File: src/rtl/cache_controller_if.sv
// MEM-stage, cache and SRAM signal bundle for cache_controller.
// The controller connects through the slave view; the surrounding system drives the master view.
interface cache_controller_if #(
   parameter int unsigned CNT_W = 16
);
   logic [31:0]      address;
   logic [31:0]      wdata;
   logic             MEM_R_EN;
   logic             MEM_W_EN;
   logic [31:0]      rdata;
   logic             ready;
   logic [18:0]      cache_addr;
   logic             cache_R_EN;
   logic             cache_W_EN;
   logic             cache_invalidate;
   logic [63:0]      cache_wdata;
   logic             hit;
   logic [31:0]      cache_rdata;
   logic [31:0]      sram_address;
   logic [31:0]      sram_wdata;
   logic             sram_R_EN;
   logic             sram_W_EN;
   logic [63:0]      sram_rdata;
   logic             sram_ready;
   logic [CNT_W-1:0] hit_count;
   logic [CNT_W-1:0] miss_count;

   modport slave (
      input  address, wdata, MEM_R_EN, MEM_W_EN, hit, cache_rdata, sram_rdata, sram_ready,
      output rdata, ready, cache_addr, cache_R_EN, cache_W_EN, cache_invalidate, cache_wdata,
             sram_address, sram_wdata, sram_R_EN, sram_W_EN, hit_count, miss_count
   );

   modport master (
      output address, wdata, MEM_R_EN, MEM_W_EN, hit, cache_rdata, sram_rdata, sram_ready,
      input  rdata, ready, cache_addr, cache_R_EN, cache_W_EN, cache_invalidate, cache_wdata,
             sram_address, sram_wdata, sram_R_EN, sram_W_EN, hit_count, miss_count
   );
endinterface

File: src/rtl/cache_controller.sv
// Write-through, no-write-allocate controller between MEM stage, 2-way cache and SRAM.
// Hits complete in the request cycle; misses and stores hold ready low until sram_ready.
module cache_controller #(
   parameter logic [31:0] BASE_ADDR = 32'd1024,
   parameter int unsigned CNT_W     = 16
) (
   input logic               clk,
   input logic               rst,
   cache_controller_if.slave bus
);

   typedef enum logic [1:0] {IDLE, RD_MISS, WR_THRU} state_e;

   localparam logic [CNT_W-1:0] CNT_ONE = {{(CNT_W-1){1'b0}}, 1'b1};
   localparam logic [CNT_W-1:0] CNT_MAX = {CNT_W{1'b1}};

   state_e           state_q, state_d;
   logic [31:0]      addr_q, addr_d;
   logic [31:0]      wdata_q, wdata_d;
   logic [CNT_W-1:0] hit_cnt_q, hit_cnt_d;
   logic [CNT_W-1:0] miss_cnt_q, miss_cnt_d;

   logic wr_req, rd_req;

   // A store wins when both enables are raised together.
   assign wr_req = bus.MEM_W_EN;
   assign rd_req = bus.MEM_R_EN & ~bus.MEM_W_EN;

   always_ff @(posedge clk or negedge rst) begin
      if (!rst) begin
         state_q    <= IDLE;
         addr_q     <= '0;
         wdata_q    <= '0;
         hit_cnt_q  <= '0;
         miss_cnt_q <= '0;
      end else begin
         state_q    <= state_d;
         addr_q     <= addr_d;
         wdata_q    <= wdata_d;
         hit_cnt_q  <= hit_cnt_d;
         miss_cnt_q <= miss_cnt_d;
      end
   end

   always_comb begin
      state_d    = state_q;
      addr_d     = addr_q;
      wdata_d    = wdata_q;
      hit_cnt_d  = hit_cnt_q;
      miss_cnt_d = miss_cnt_q;
      case (state_q)
         IDLE: begin
            if (wr_req) begin
               addr_d  = bus.address;
               wdata_d = bus.wdata;
               state_d = WR_THRU;
            end else if (rd_req && bus.hit) begin
               if (hit_cnt_q != CNT_MAX) hit_cnt_d = hit_cnt_q + CNT_ONE;
            end else if (rd_req) begin
               addr_d  = bus.address;
               state_d = RD_MISS;
               if (miss_cnt_q != CNT_MAX) miss_cnt_d = miss_cnt_q + CNT_ONE;
            end
         end
         RD_MISS: if (bus.sram_ready) state_d = IDLE;
         WR_THRU: if (bus.sram_ready) state_d = IDLE;
         default: state_d = IDLE;
      endcase
   end

   always_comb begin
      bus.ready            = 1'b1;
      bus.rdata            = '0;
      bus.cache_R_EN       = 1'b0;
      bus.cache_W_EN       = 1'b0;
      bus.cache_invalidate = 1'b0;
      bus.sram_R_EN        = 1'b0;
      bus.sram_W_EN        = 1'b0;
      case (state_q)
         IDLE: begin
            if (wr_req) begin
               bus.cache_invalidate = 1'b1;
               bus.ready            = 1'b0;
            end else if (rd_req && bus.hit) begin
               bus.cache_R_EN = 1'b1;
               bus.rdata      = bus.cache_rdata;
            end else if (rd_req) begin
               bus.ready = 1'b0;
            end
         end
         RD_MISS: begin
            bus.sram_R_EN = 1'b1;
            bus.ready     = 1'b0;
            if (bus.sram_ready) begin
               bus.cache_W_EN = 1'b1;
               bus.rdata      = addr_q[2] ? bus.sram_rdata[63:32] : bus.sram_rdata[31:0];
               bus.ready      = 1'b1;
            end
         end
         WR_THRU: begin
            bus.sram_W_EN = 1'b1;
            bus.ready     = bus.sram_ready;
         end
         default: bus.ready = 1'b1;
      endcase
   end

   // Outside IDLE the latched request addresses the cache, not the live bus.
   assign bus.cache_addr   = ((state_q == IDLE) ? bus.address[18:0] : addr_q[18:0]) - BASE_ADDR[18:0];
   assign bus.cache_wdata  = bus.sram_rdata;
   assign bus.sram_address = addr_q - BASE_ADDR;
   assign bus.sram_wdata   = wdata_q;
   assign bus.hit_count    = hit_cnt_q;
   assign bus.miss_count   = miss_cnt_q;

endmodule
File: src/flat_wrapper.sv
// flat-port wrapper written by rule: the top's interface ports become plain ports
module cache_controller_flat 
#(
   parameter logic [31:0] BASE_ADDR = 32'd1024,
   parameter int unsigned CNT_W     = 16
)
  (clk, rst, bus_address, bus_wdata, bus_MEM_R_EN, bus_MEM_W_EN, bus_hit, bus_cache_rdata, bus_sram_rdata, bus_sram_ready, bus_rdata, bus_ready, bus_cache_addr, bus_cache_R_EN, bus_cache_W_EN, bus_cache_invalidate, bus_cache_wdata, bus_sram_address, bus_sram_wdata, bus_sram_R_EN, bus_sram_W_EN, bus_hit_count, bus_miss_count);
  cache_controller_if #(.CNT_W(CNT_W)) bus_i ();
  input logic clk;
  input logic rst;
  input wire logic [$bits(bus_i.address)-1:0] bus_address;
  input wire logic [$bits(bus_i.wdata)-1:0] bus_wdata;
  input wire logic [$bits(bus_i.MEM_R_EN)-1:0] bus_MEM_R_EN;
  input wire logic [$bits(bus_i.MEM_W_EN)-1:0] bus_MEM_W_EN;
  input wire logic [$bits(bus_i.hit)-1:0] bus_hit;
  input wire logic [$bits(bus_i.cache_rdata)-1:0] bus_cache_rdata;
  input wire logic [$bits(bus_i.sram_rdata)-1:0] bus_sram_rdata;
  input wire logic [$bits(bus_i.sram_ready)-1:0] bus_sram_ready;
  output wire logic [$bits(bus_i.rdata)-1:0] bus_rdata;
  output wire logic [$bits(bus_i.ready)-1:0] bus_ready;
  output wire logic [$bits(bus_i.cache_addr)-1:0] bus_cache_addr;
  output wire logic [$bits(bus_i.cache_R_EN)-1:0] bus_cache_R_EN;
  output wire logic [$bits(bus_i.cache_W_EN)-1:0] bus_cache_W_EN;
  output wire logic [$bits(bus_i.cache_invalidate)-1:0] bus_cache_invalidate;
  output wire logic [$bits(bus_i.cache_wdata)-1:0] bus_cache_wdata;
  output wire logic [$bits(bus_i.sram_address)-1:0] bus_sram_address;
  output wire logic [$bits(bus_i.sram_wdata)-1:0] bus_sram_wdata;
  output wire logic [$bits(bus_i.sram_R_EN)-1:0] bus_sram_R_EN;
  output wire logic [$bits(bus_i.sram_W_EN)-1:0] bus_sram_W_EN;
  output wire logic [$bits(bus_i.hit_count)-1:0] bus_hit_count;
  output wire logic [$bits(bus_i.miss_count)-1:0] bus_miss_count;
  assign bus_i.address = bus_address;
  assign bus_i.wdata = bus_wdata;
  assign bus_i.MEM_R_EN = bus_MEM_R_EN;
  assign bus_i.MEM_W_EN = bus_MEM_W_EN;
  assign bus_i.hit = bus_hit;
  assign bus_i.cache_rdata = bus_cache_rdata;
  assign bus_i.sram_rdata = bus_sram_rdata;
  assign bus_i.sram_ready = bus_sram_ready;
  assign bus_rdata = bus_i.rdata;
  assign bus_ready = bus_i.ready;
  assign bus_cache_addr = bus_i.cache_addr;
  assign bus_cache_R_EN = bus_i.cache_R_EN;
  assign bus_cache_W_EN = bus_i.cache_W_EN;
  assign bus_cache_invalidate = bus_i.cache_invalidate;
  assign bus_cache_wdata = bus_i.cache_wdata;
  assign bus_sram_address = bus_i.sram_address;
  assign bus_sram_wdata = bus_i.sram_wdata;
  assign bus_sram_R_EN = bus_i.sram_R_EN;
  assign bus_sram_W_EN = bus_i.sram_W_EN;
  assign bus_hit_count = bus_i.hit_count;
  assign bus_miss_count = bus_i.miss_count;
  cache_controller #(.BASE_ADDR(BASE_ADDR), .CNT_W(CNT_W)) u_core (.clk(clk), .rst(rst), .bus(bus_i));
endmodule
File: config.mk
export PLATFORM = asap7
export DESIGN_NAME = cache_controller_flat
export DESIGN_NICKNAME = d
export VERILOG_FILES = /design/src/rtl/cache_controller_if.sv /design/src/rtl/cache_controller.sv /design/src/flat_wrapper.sv
export SDC_FILE = /design/constraint.sdc
export NUM_CORES = 1
export LEC_CHECK = 0
export BUFFER_PORTS_ARGS = -buffer_cell BUFx4_ASAP7_75t_R
export CAP_MARGIN = 0
export CORE_ASPECT_RATIO = 1.2
export CORE_UTILIZATION = 51
export CORNER = BC
export DETAILED_ROUTE_END_ITERATION = 8
export GPL_ROUTABILITY_DRIVEN = 0
export PLACE_DENSITY = 0.84
export SKIP_CTS_REPAIR_TIMING = 1
export SLEW_MARGIN = 30
export SYNTH_ARGS = -nofsm -noshare
export SYNTH_HDL_FRONTEND = slang
export SYNTH_SLANG_ARGS = --single-unit
File: constraint.sdc
# times in ps, capacitances in fF
create_clock -name clk -period 380 [get_ports clk]
set_input_delay 38 -clock clk [delete_from_list [all_inputs] [get_ports clk]]
set_output_delay 38 -clock clk [all_outputs]
set_load 0.5 [all_outputs]
==> metrics list, run 1 <==
- The run finished with clean final reports.
- Worst-case clock skew: 5.559 ps
- Count of distinct cell types in the synthesized netlist: 29
- Area Growth Syn to Fin: 44.29%
* Post-DP HPWL: roughly 2200 µm
- The tree is rooted in a BUFx4_ASAP7_75t_R.
* Die footprint: approximately 240 µm²
- Worst r2r src: u_core.state_q[0]
* Worst Setup Start Kind: flop
* Critical path class: flop to primary output
- For this run, the slowest stage of the critical path takes roughly 67 ps.
* Die X: around 14 µm
* Power per Cell Area: roughly 14000 nW/µm²
- After floorplanning, the core was divided into between 50 and 60 placement rows.
- Input and output buffers added on the ports amount to 382.
- Levels on crit path: 7
- Total Nets Final: 1288
* R2R Path End: u_core.bus.hit_count[4]
- Category of cells accounting for the largest share of critical-path delay: simple AND/OR/NAND/NOR gates
- The share of total power dissipated in the clock network is 0.122.
* Unrepaired setup endpoints after global routing: false
- In the finished design, the share of the clock period the worst path needs comes to 0.8978.
- Most common cell after layout, fill and taps aside: BUFx4_ASAP7_75t_R
- Dividing the detail-routed wire length by the instance count gives 2.125 µm.
* Combined buffer and inverter count along the critical path: 1
- The initial utilization of the core area, before any placement, comes to 0.5201.
- Of all nets on the critical path, the largest fanout is 12.
- For this run, the detailed router's first-pass iteration total came to 4.
- STA puts the critical path data required time at 342 ps.
* Area share of xor/xnor cells in the synthesized design: 0.08312
* Worst min path class: primary input to flop
* Inst Count DP: 1211
- TritonCTS built the clock tree.
- Of the total synthesized cell area, the portion taken by full adders, half adders and majority gates is 0.
- CTS saw 98 sinks.
- For the worst flop-to-flop path, the logic depth is 7.
- Sequential group share of total power: 0.334
- After floorplanning, the core was sized to cover about 180 µm².
* Global-route wire length before repair: 4027 µm
- Of the cells placed in the final design, the portion with a size suffix greater than 1 is 0.4840.
* Crit path time final: 341.2 ps
- Cell at the slowest stage of the critical path: DFFASRHQNx1_ASAP7_75t_R
- Max-Slew Margin vs Limit: 0.3565
* Critical Path Sink Type: primary output
- For this run, the number of standard cells in the final layout without fillers is 1234.
- I/O pins: 383
- Netlist area before placement: roughly 93 µm²
* Comb power frac: 0.543
- Number of endpoints failing setup at the final stage: 0
* Insertion delay to the later sink of the worst-skew pair: 52 ps
- The share of the Yosys chip area taken by registers is 0.3996.
- For the pin with the worst max-slew slack, the measured transition is 205.9 ps.
- The critical path goes through AND2x4, OR2x2, AO221x2, OR3x1, OR4x1, OA211x2, BUFx4.
- The number of antenna diodes in the final layout is 0.
- Number of max-cap violations: 0
- The finished cells cover 134.1 µm².
* Post-route DRC violation count: 0
- Number of DRC violations after detailed-routing iteration 0: roughly 240
* Combinational family with the most area after synthesis: simple AND/OR/NAND/NOR gates
- Aggregate negative setup slack: 0 ps
- Vias/cell: roughly 6.5
* Y dimension of the die: 16.79 µm
* CTS clk-pin slew, worst paths: between 20 and 25 ps
- Synthesis produced a netlist whose cell count is 731.
* Vias in the first global route: around 7900
* Yosys warnings: 1
* Wire length after detailed routing: 2622 µm
- Of the total power, the share spent switching nets is 0.3337.
* Timing startpoint of the critical path: u_core.state_q[0]
- Largest net degree at the start of global routing: 99
* Max rail drop VDD: 4.176 mV
* Maximum clock rate: a little under 3000 MHz
- In the synthesized netlist the dominant register cell turns out to be DFFASRHQNx1_ASAP7_75t_R.
- Data arrival, critical path: approximately 300 ps
- For this design the static power due to leakage is 0.07899 µW.
- Summed over all layers, the global routing overflow is 0.
- Most used cells in the layout excluding fill and tap cells: 391 x BUFx4_ASAP7_75t_R, 120 x AO21x1_ASAP7_75t_R, 98 x DFFASRHQNx1_ASAP7_75t_R, 98 x TIEHIx1_ASAP7_75t_R, 85 x INVx1_ASAP7_75t_R
- Yosys reg bits: 98
- In the synthesized netlist the async set-or-reset flop fraction comes to 1.000.
- Tot GR Track Use: 0.1303
- The analysis attributes to net switching a power of 619.2 µW.
- The worst register-to-register path has a setup slack of about 100 ps.
- The synthesized-area fraction occupied by ao, oa, aoi and oai cells is 0.1728.
* Final count of hold timing violations: 0
- Share of the synthesized area in the top cell type: 0.3996
- Once detail routing completed, the nets flagged for antenna violations numbered 0.
- Maximum level of the CTS H-tree: 3
- The tightest hold path in the finished design has a slack of 2.952 ps.
* Post-placement cell area: 131.5 µm²
- TritonCTS buffer count: 9
- Of the total synthesized cell area, the portion taken by AND, OR, NAND and NOR gates is 0.2108.
- Post-Synthesis Mean Instance Area: 0.1272 µm²
- Slew Viols, Final: 0
- Post-layout total power: 1856 µW
- Crit path capture: bus_cache_addr[17]
* Fill cell count: 964
- Yosys top cell by area: DFFASRHQNx1_ASAP7_75t_R
- The internal power of the cells totals 1236 µW.
- In the post-synthesis netlist, the biggest area contributors are DFFASRHQNx1_ASAP7_75t_R 40%, AO21x1_ASAP7_75t_R 11%, BUFx2_ASAP7_75t_R 8.8%, XNOR2x2_ASAP7_75t_R 7.2%, NOR2x1_ASAP7_75t_R 6.3%.
- Detailed routing inserted a total of approximately 8000 vias.
* Critical hold path startpoint: bus_wdata[5]
- Counting along the longest clock path gives a buffer depth of 2.
[worst min-delay path by stage]
stage	cells after the start	to	slack [ps]
2_1_floorplan	0	u_core.addr_q[0]	21
3_3_place_gp	1	u_core.bus.miss_count[15]	39
3_5_place_dp	1	u_core.bus.miss_count[15]	40
4_1_cts	2	u_core.bus.sram_wdata[4]	2
5_1_grt	2	u_core.bus.sram_wdata[0]	0.3
6_report	2	u_core.bus.sram_wdata[5]	3
[cell type report]
class	instances	area [µm²]	area share
clock inverters	5	0.9477	0.007065
well taps	108	3.149	0.02348
repair buffers	398	40.27	0.3002
inverters	86	3.776	0.02815
multi-input cells	431	43.40	0.3236
tie cells	98	4.287	0.03196
clock buffers	10	1.152	0.008587
flip-flops and latches	98	37.15	0.2770
[sequential cells by signal, indices dropped and copies added (netlist names)]
signal	cells
u_core.bus.hit_count	16
u_core.addr_q	32
u_core.state_q	2
u_core.bus.sram_wdata	32
u_core.bus.miss_count	16
[logic make-up (layout without fill, tap and decap cells)]
logic type	Yosys count	count (layout)
AND/OR/NAND/NOR	215	215
buffers and inverters	201	499
AO/OA/AOI/OAI	168	168
flip-flops	98	98
XOR/XNOR	48	48
other	1	98
[power by group through the flow]
stage          clock network (µW)  registers, µW  logic (µW)
4_1_cts                       230            620        1010
3_5_place_dp                    0            631        1010
3_3_place_gp                    0            628        1000
6_report                      227            621        1010
2_1_floorplan                   0            603         616
5_1_grt                       241            629        1050
[per-stage QoR]
step             util  worst slack [ps]
6_report       0.7505             38.85
5_1_grt        0.7505             29.23
4_1_cts        0.7473             39.06
3_5_place_dp   0.7355             95.70
3_3_place_gp   0.7355             99.29
2_1_floorplan       -             126.5
[cell usage after synthesis (3+ instances only)]
master / number
DFFASRHQNx1_ASAP7_75t_R: 98
BUFx6f_ASAP7_75t_R: 3
AND4x1_ASAP7_75t_R: 8
OR4x1_ASAP7_75t_R: 8
OR5x1_ASAP7_75t_R: 6
NAND2x1_ASAP7_75t_R: 7
AND2x2_ASAP7_75t_R: 59
BUFx2_ASAP7_75t_R: 112
INVx1_ASAP7_75t_R: 85
AO32x1_ASAP7_75t_R: 32
AND5x1_ASAP7_75t_R: 4
AO21x1_ASAP7_75t_R: 120
OR2x2_ASAP7_75t_R: 10
NOR2x1_ASAP7_75t_R: 67
OAI21x1_ASAP7_75t_R: 8
OR3x1_ASAP7_75t_R: 14
XNOR2x2_ASAP7_75t_R: 42
XOR2x2_ASAP7_75t_R: 4
AND3x1_ASAP7_75t_R: 25
OA21x2_ASAP7_75t_R: 5
[layer usage]
layer / wire length [µm] / global-route usage / vias to the layer above
M2: 761 / 0.2407 / 4108
M3: 1229 / 0.2545 / 701
M5: 194 / 0.06017 / 4
M4: 432 / 0.08850 / 202
M6: 4 / 0.002077 / 0
M1: - / - / 3016
M7: 0 / 0 / -
Power figures use the tool's default switching activity.
==> run 2, diff against run 1 <==
- GPL_TIMING_DRIVEN: default -> 0
==> metrics list, run 2 (synthesis gave the netlist of run 1 again) <==
- The count of input and output buffers is 381 (-0.26%).
- The detailed-route vias per instance came to 6.369 (-2.1%).
- TritonCTS built the clock tree.
- Average wire per standard cell: 2.092 µm (-1.5%)
- Final hold slack: -3.126 ps (-6.078 ps)
- The number of DRC markers in iteration 0 came to 160 (-34%).
- The I/O pin total was 383 (unchanged).
- Critical Path RT: 342 ps (about the same)
- The tightest min-delay check is of the primary input to asynchronous set/reset pin type.
* Static leakage: 0.08532 µW (+8.0%)
- Insertion delay to the later sink of the worst-skew pair: 53 ps (about the same)
- The total power per unit cell area is 13390 nW/µm² (-3.2%).
- The layout cell share with drive strength beyond 1 is 0.5392 (+0.05518).
* CTS clk-pin slew, worst paths: 26 ps (+2 ps)
- The worst setup path is launched from a flop.
- Slew Viols, Final: 0 (unchanged)
- The die extent in y was 16.79 µm (unchanged).
- Via total after detailed routing: 8732 (+8.7%)
* Result of the run: finished with violations
* Violated checks: hold timing
- The half-perimeter wire length of the detailed placement result was 2365 µm (+8.9%).
- The worst max-slew margin expressed relative to the limit is 0.1278 (-0.2287).
- Number of endpoints failing setup at the final stage: 0 (unchanged)
- Final count of hold timing violations: 1 (+1)
- Critical path class: flop to primary output
- The via count of the first global-routing pass is 8294 (+4.8%).
- The count of nets after finishing is 1424 (+11%).
- Die footprint: 240.5 µm² (unchanged)
- Transition time of the tightest slew-check pin: 279.1 ps (+73.18 ps)
* Root buf cell: BUFx4_ASAP7_75t_R
- STA classifies the critical path endpoint as a primary output.
- Largest fanout of any net on the critical path: 6 (-6)
- The worst path arrival time was 304 ps (about the same).
- Maximum clock rate: 2926 MHz (-0.17%)
* N_diodes: 0 (unchanged)
* TritonRoute pass-1 iters: 4 (unchanged)
* Site row count: 54 (unchanged)
- Clock buffer depth: 2 (unchanged)
- The reported max-cap violation count is 0 (unchanged).
- Area Growth Syn to Fin: 55.52%
- The global-route total usage across every layer is 0.1400 (+0.009726).
* Antenna violation net count after detailed routing: 0 (unchanged)
- Unrepaired setup endpoints after global routing: false
- The remaining design rule violation count was 0 (unchanged).
* Die X: 14.32 µm (unchanged)
- The M4 wire length is 458 µm (+6.0%).
- The count of clock tree sinks came to 98 (unchanged).
* Global route overflow: 0 (unchanged)
- The first-pass GRT wire length is 4275 µm (+6.2%).
* Worst-case clock skew: 5.261 ps (-0.2981 ps)
- The TritonCTS buffer count is 9 (unchanged).
- The library cells used most frequently in the layout, excluding fill and tap cells, are 390 x BUFx4_ASAP7_75t_R, 150 x BUFx2_ASAP7_75t_R, 120 x AO21x1_ASAP7_75t_R.
* Aggregate negative setup slack: 0 ps (unchanged)
- Initial cell density of the core: 0.5201 (unchanged)
- Core area: 178.7 µm² (unchanged)
* Most common cell after layout, fill and taps aside: BUFx4_ASAP7_75t_R
* Core Util, Final: 0.8089 (+0.05841)
* M3 Wirelength: 1372 µm (+12%)
- Maximum level of the CTS H-tree: 3 (unchanged)
- The largest net degree at the start of global routing is 99 (unchanged).
- Crit path time final: 341.7 ps (+0.5931 ps)
- The sum of routed wire segments on M2 came to 824 µm (+8.3%).
- Final worst path period share: 0.8993 (+0.001561)
- Wire length after detailed routing: 2868 µm (+9.4%)
- Max rail drop VDD: 3.763 mV (-9.9%)
run 2: cell types whose count changed in the layout (fill, tap and decap cells not counted), sizes merged:
cell,delta
BUF,+135
CKINVDC,+2
run 2: cell type report:
type                    instances  area, µm²
well taps                     108      3.149
repair buffers                419      41.66
plain buffers                 115      8.602
clock inverters                 7      1.648
inverters                      86      3.776
multi-input cells             431      43.39
clock buffers                   9     0.9185
tie cells                      98      4.287
flip-flops and latches         98      37.15
fillers                       926      34.15
run 2: metal layers:
layer | vias to the layer above | share of wire | GRT usage
M3 | 748 | 0.48 | 0.2749
M1 | 3290 | - | -
M4 | 203 | 0.16 | 0.09273
M2 | 4477 | 0.29 | 0.2522
M6 | 6 | 0.0028 | 0.003894
M7 | - | 0 | 0
M5 | 8 | 0.071 | 0.07128
run 2: worst max-delay path, stage by stage (launching register included):
cell and delay, ps:
DFFASRHQNx1_ASAP7_75t_R 61, AND3x1_ASAP7_75t_R 32, AND3x1_ASAP7_75t_R 26, AND2x2_ASAP7_75t_R 21
AND4x1_ASAP7_75t_R 35, AND5x1_ASAP7_75t_R 33, XNOR2x2_ASAP7_75t_R 25, BUFx4_ASAP7_75t_R 18
run 2: power breakdown:
part | switching (µW) | total (µW) | internal (µW)
Combinational | 392 | 1090 | 699
Sequential | 109 | 606 | 497
Clock | 162 | 240 | 78.0
run 2: worst paths after layout:
check	from	depth (start not counted)	end	slack (ps)
worst max-delay path	u_core.addr_q[10]	7	bus_sram_address[28]	38
worst min-delay path	rst	1	u_core.bus.sram_wdata[4]	-3
worst max register to register	u_core.bus.hit_count[1]	6	u_core.bus.hit_count[15]	137
worst min register to register	u_core.bus.miss_count[15]	1	u_core.bus.miss_count[15]	41
max in group asynchronous	rst	1	u_core.addr_q[16]	293
min in group clk	bus_wdata[28]	2	u_core.bus.sram_wdata[28]	4
run 2: through the flow:
stage	worst slack, ps	total power (µW)	hold slack, ps	cell area [µm²]	std cells
final	38.25	1936	-3.126	144.6	1371
after CTS	37.46	1929	-0.6379	141.8	1333
after floorplan	126.5	1219	21.10	97.20	828
after global placement	97.55	1686	39.44	139.2	1317
after detailed placement	95.26	1696	39.36	139.2	1317
after global routing	27.76	2002	0.2715	144.6	1371
==> run 3, diff against run 2 <==
- CORE_MARGIN: default -> 2.5
==> metrics list, run 3 (synthesis gave the netlist of run 1 again) <==
- Result of the run: finished, final reports clean
* Cell at the slowest stage of the critical path: DFFASRHQNx1_ASAP7_75t_R
* Least setup slack across all paths after layout: 38.36 ps (+0.1095 ps)
- The total power is 1931 µW (-0.27%).
* Critical Path RT: 342 ps (about the same)
- Data arrival, critical path: 304 ps (about the same)
- The share of the cycle needed by the critical path after routing came to 0.8990 (about the same).
* Site row count: 54 (unchanged)
- The tree is rooted in a BUFx4_ASAP7_75t_R.
- Y dimension of the die: 19.79 µm (+18%)
- The final cell count without fillers was 1344 (-2.0%).
* Via total after detailed routing: 8724 (-0.092%)
- Clk sink count: 98 (unchanged)
* Antenna violation net count after detailed routing: 0 (unchanged)
- Largest net degree at the start of global routing: 99 (unchanged)
* Critical path class: flop to primary output
- The area of combinational cells with multiple inputs is 43.39 µm² (unchanged).
- The overall routed net length was 3511 µm (+22%).
- Final count of hold timing violations: 0 (-1)
* Transition time of the tightest slew-check pin: 87.05 ps (-192.1 ps)
* Die X: 17.32 µm (+21%)
- The post-place instance area was 139.2 µm² (unchanged).
- Worst min path class: primary input to flop
- N_diodes: 0 (unchanged)
- The half-perimeter wire length of the detailed placement result was 3053 µm (+29%).
- Number of DRC violations after detailed-routing iteration 0: 241 (+51%)
- The largest clock skew in the final design is 4.858 ps (-0.4031 ps).
- Setup repair after global routing left no endpoint under its margin.
* Setup slack at placement: 94.98 ps (-0.2722 ps)
- Die footprint: 342.8 µm² (+43%)
* Clock buffer depth: 2 (unchanged)
* Most common cell after layout, fill and taps aside: BUFx4_ASAP7_75t_R
* Power per Cell Area: 13560 nW/µm² (+1.2%)
* Category of cells accounting for the largest share of critical-path delay: simple AND/OR/NAND/NOR gates
* TritonCTS clock tree: built
- TritonRoute pass-1 iters: 4 (unchanged)
* Sequential cell area: 37.15 µm² (unchanged)
* Maximum clock rate: 2927 MHz (about the same)
- The count of input and output buffers came to 381 (unchanged).
- Aggregate negative setup slack: 0 ps (unchanged)
* Crit path time final: 341.6 ps (-0.1095 ps)
- The first-pass GRT wire length came to 4935 µm (+15%).
* Vias in the first global route: 8185 (-1.3%)
- Fill cell count: 927 (+0.11%)
* Area Growth Syn to Fin: 53.23%
- I/O pins: 383 (unchanged)
* Average wire per standard cell: 2.612 µm (+25%)
- CTS clk-pin slew, worst paths: 25 ps (-2 ps)
- Number of endpoints failing setup at the final stage: 0 (unchanged)
- The total core area came to 178.7 µm² (unchanged).
- The biggest fanout along the worst timing path came to 6 (unchanged).
- Insertion delay to the later sink of the worst-skew pair: 51 ps (about the same)
- The library cells used most frequently in the layout, excluding fill and tap cells, are 390 x BUFx4_ASAP7_75t_R, 123 x BUFx2_ASAP7_75t_R, 120 x AO21x1_ASAP7_75t_R.
- Number of max-cap violations: 0 (unchanged)
- The logic depth of the worst setup path including buffers is 7 (unchanged).
* Vias/cell: 6.491 (+1.9%)
- Slew Viols, Final: 0 (unchanged)
- Combined buffer and inverter count along the critical path: 1 (unchanged)
- Worst hold path cell count: 2
- Static leakage: 0.08436 µW (-1.1%)
- Most Frequent Cell on Critical Path: AND3x1_ASAP7_75t_R
* Slowest cell delay on critical path: 61 ps (about the same)
* Worst Setup Start Kind: flop
- The length in cells of the worst reg-to-reg path was 6 (unchanged).
- The starting density of the core came to 0.5201 (unchanged).
* Maximum level of the CTS H-tree: 3 (unchanged)
- List of cells traversed by the critical path: AND3x1, AND3x1, AND2x2, AND4x1, AND5x1, XNOR2x2, BUFx4
- STA classifies the critical path endpoint as a primary output.
- The worst-case vdd ir drop came to 3.876 mV (+3.0%).
- The total overflow reported by the global router is 0 (unchanged).
* TritonCTS buffer count: 9 (unchanged)
- Tot GR Track Use: 0.1187 (-0.02129)
- The count of nets after finishing was 1397 (-1.9%).
* Inst Count DP: 1317 (unchanged)
* Final standard cell area without fillers: 142.4 µm² (-1.5%)
- The layout cell share with drive strength beyond 1 was 0.5291 (-0.01007).
- The worst max-slew margin expressed relative to the limit was 0.7280 (+0.6002).
* Post-route DRC violation count: 0 (unchanged)
==> run 3: final timing paths <==
check,endpoint,slack (ps),from
min reg2reg,u_core.bus.hit_count[15],41,u_core.bus.hit_count[15]
min in group asynchronous,u_core.bus.sram_wdata[6],10,rst
max,bus_sram_address[28],38,u_core.addr_q[10]
min,u_core.bus.sram_wdata[29],2,bus_wdata[29]
max reg2reg,u_core.bus.hit_count[15],137,u_core.bus.hit_count[1]
max in group asynchronous,u_core.addr_q[5],296,rst
==> run 3: layout make-up <==
class	count	area share
clock inverter	5	0.006551
clock buffer	11	0.008598
buffer	115	0.06039
sequential	98	0.2608
tie	98	0.03009
multi-input combinational	431	0.3046
inverter	86	0.02651
tap	108	0.02211
timing repair buffer	392	0.2803
==> run 3: power by group <==
group,total [µW],switching [µW],internal (µW)
registers,606,109,497
logic,1090,398,696
clock network,231,142,89.2
total,1930,650,1280
==> run 3: layer usage <==
| metal | vias up | wire length, µm | part of all wire | global-route usage |
|---|---|---|---|---|
| M7 | - | 0 | 0 | 0 |
| M6 | 0 | 7 | 0.0020 | 0.002463 |
| M5 | 4 | 449 | 0.13 | 0.09289 |
| M4 | 224 | 728 | 0.21 | 0.1150 |
| M3 | 825 | 1389 | 0.40 | 0.1975 |
| M2 | 4434 | 935 | 0.27 | 0.1931 |
| M1 | 3237 | - | - | - |
==> run 3: per-stage QoR <==
step	hold slack, ps	utilization
2_1_floorplan	21.10	-
3_3_place_gp	39.60	0.7791
3_5_place_dp	39.83	0.7791
4_1_cts	1.569	0.7912
5_1_grt	0.4155	0.7970
6_report	2.100	0.7970
==> run 3: worst reg2reg max path, stage delays in order (launching register included) <==
cell and delay [ps]:
DFFASRHQNx1_ASAP7_75t_R 53, OR5x1_ASAP7_75t_R 44, OR5x1_ASAP7_75t_R 41, OR3x2_ASAP7_75t_R 29
OR3x2_ASAP7_75t_R 29, OR3x1_ASAP7_75t_R 23, NAND2x1_ASAP7_75t_R 8
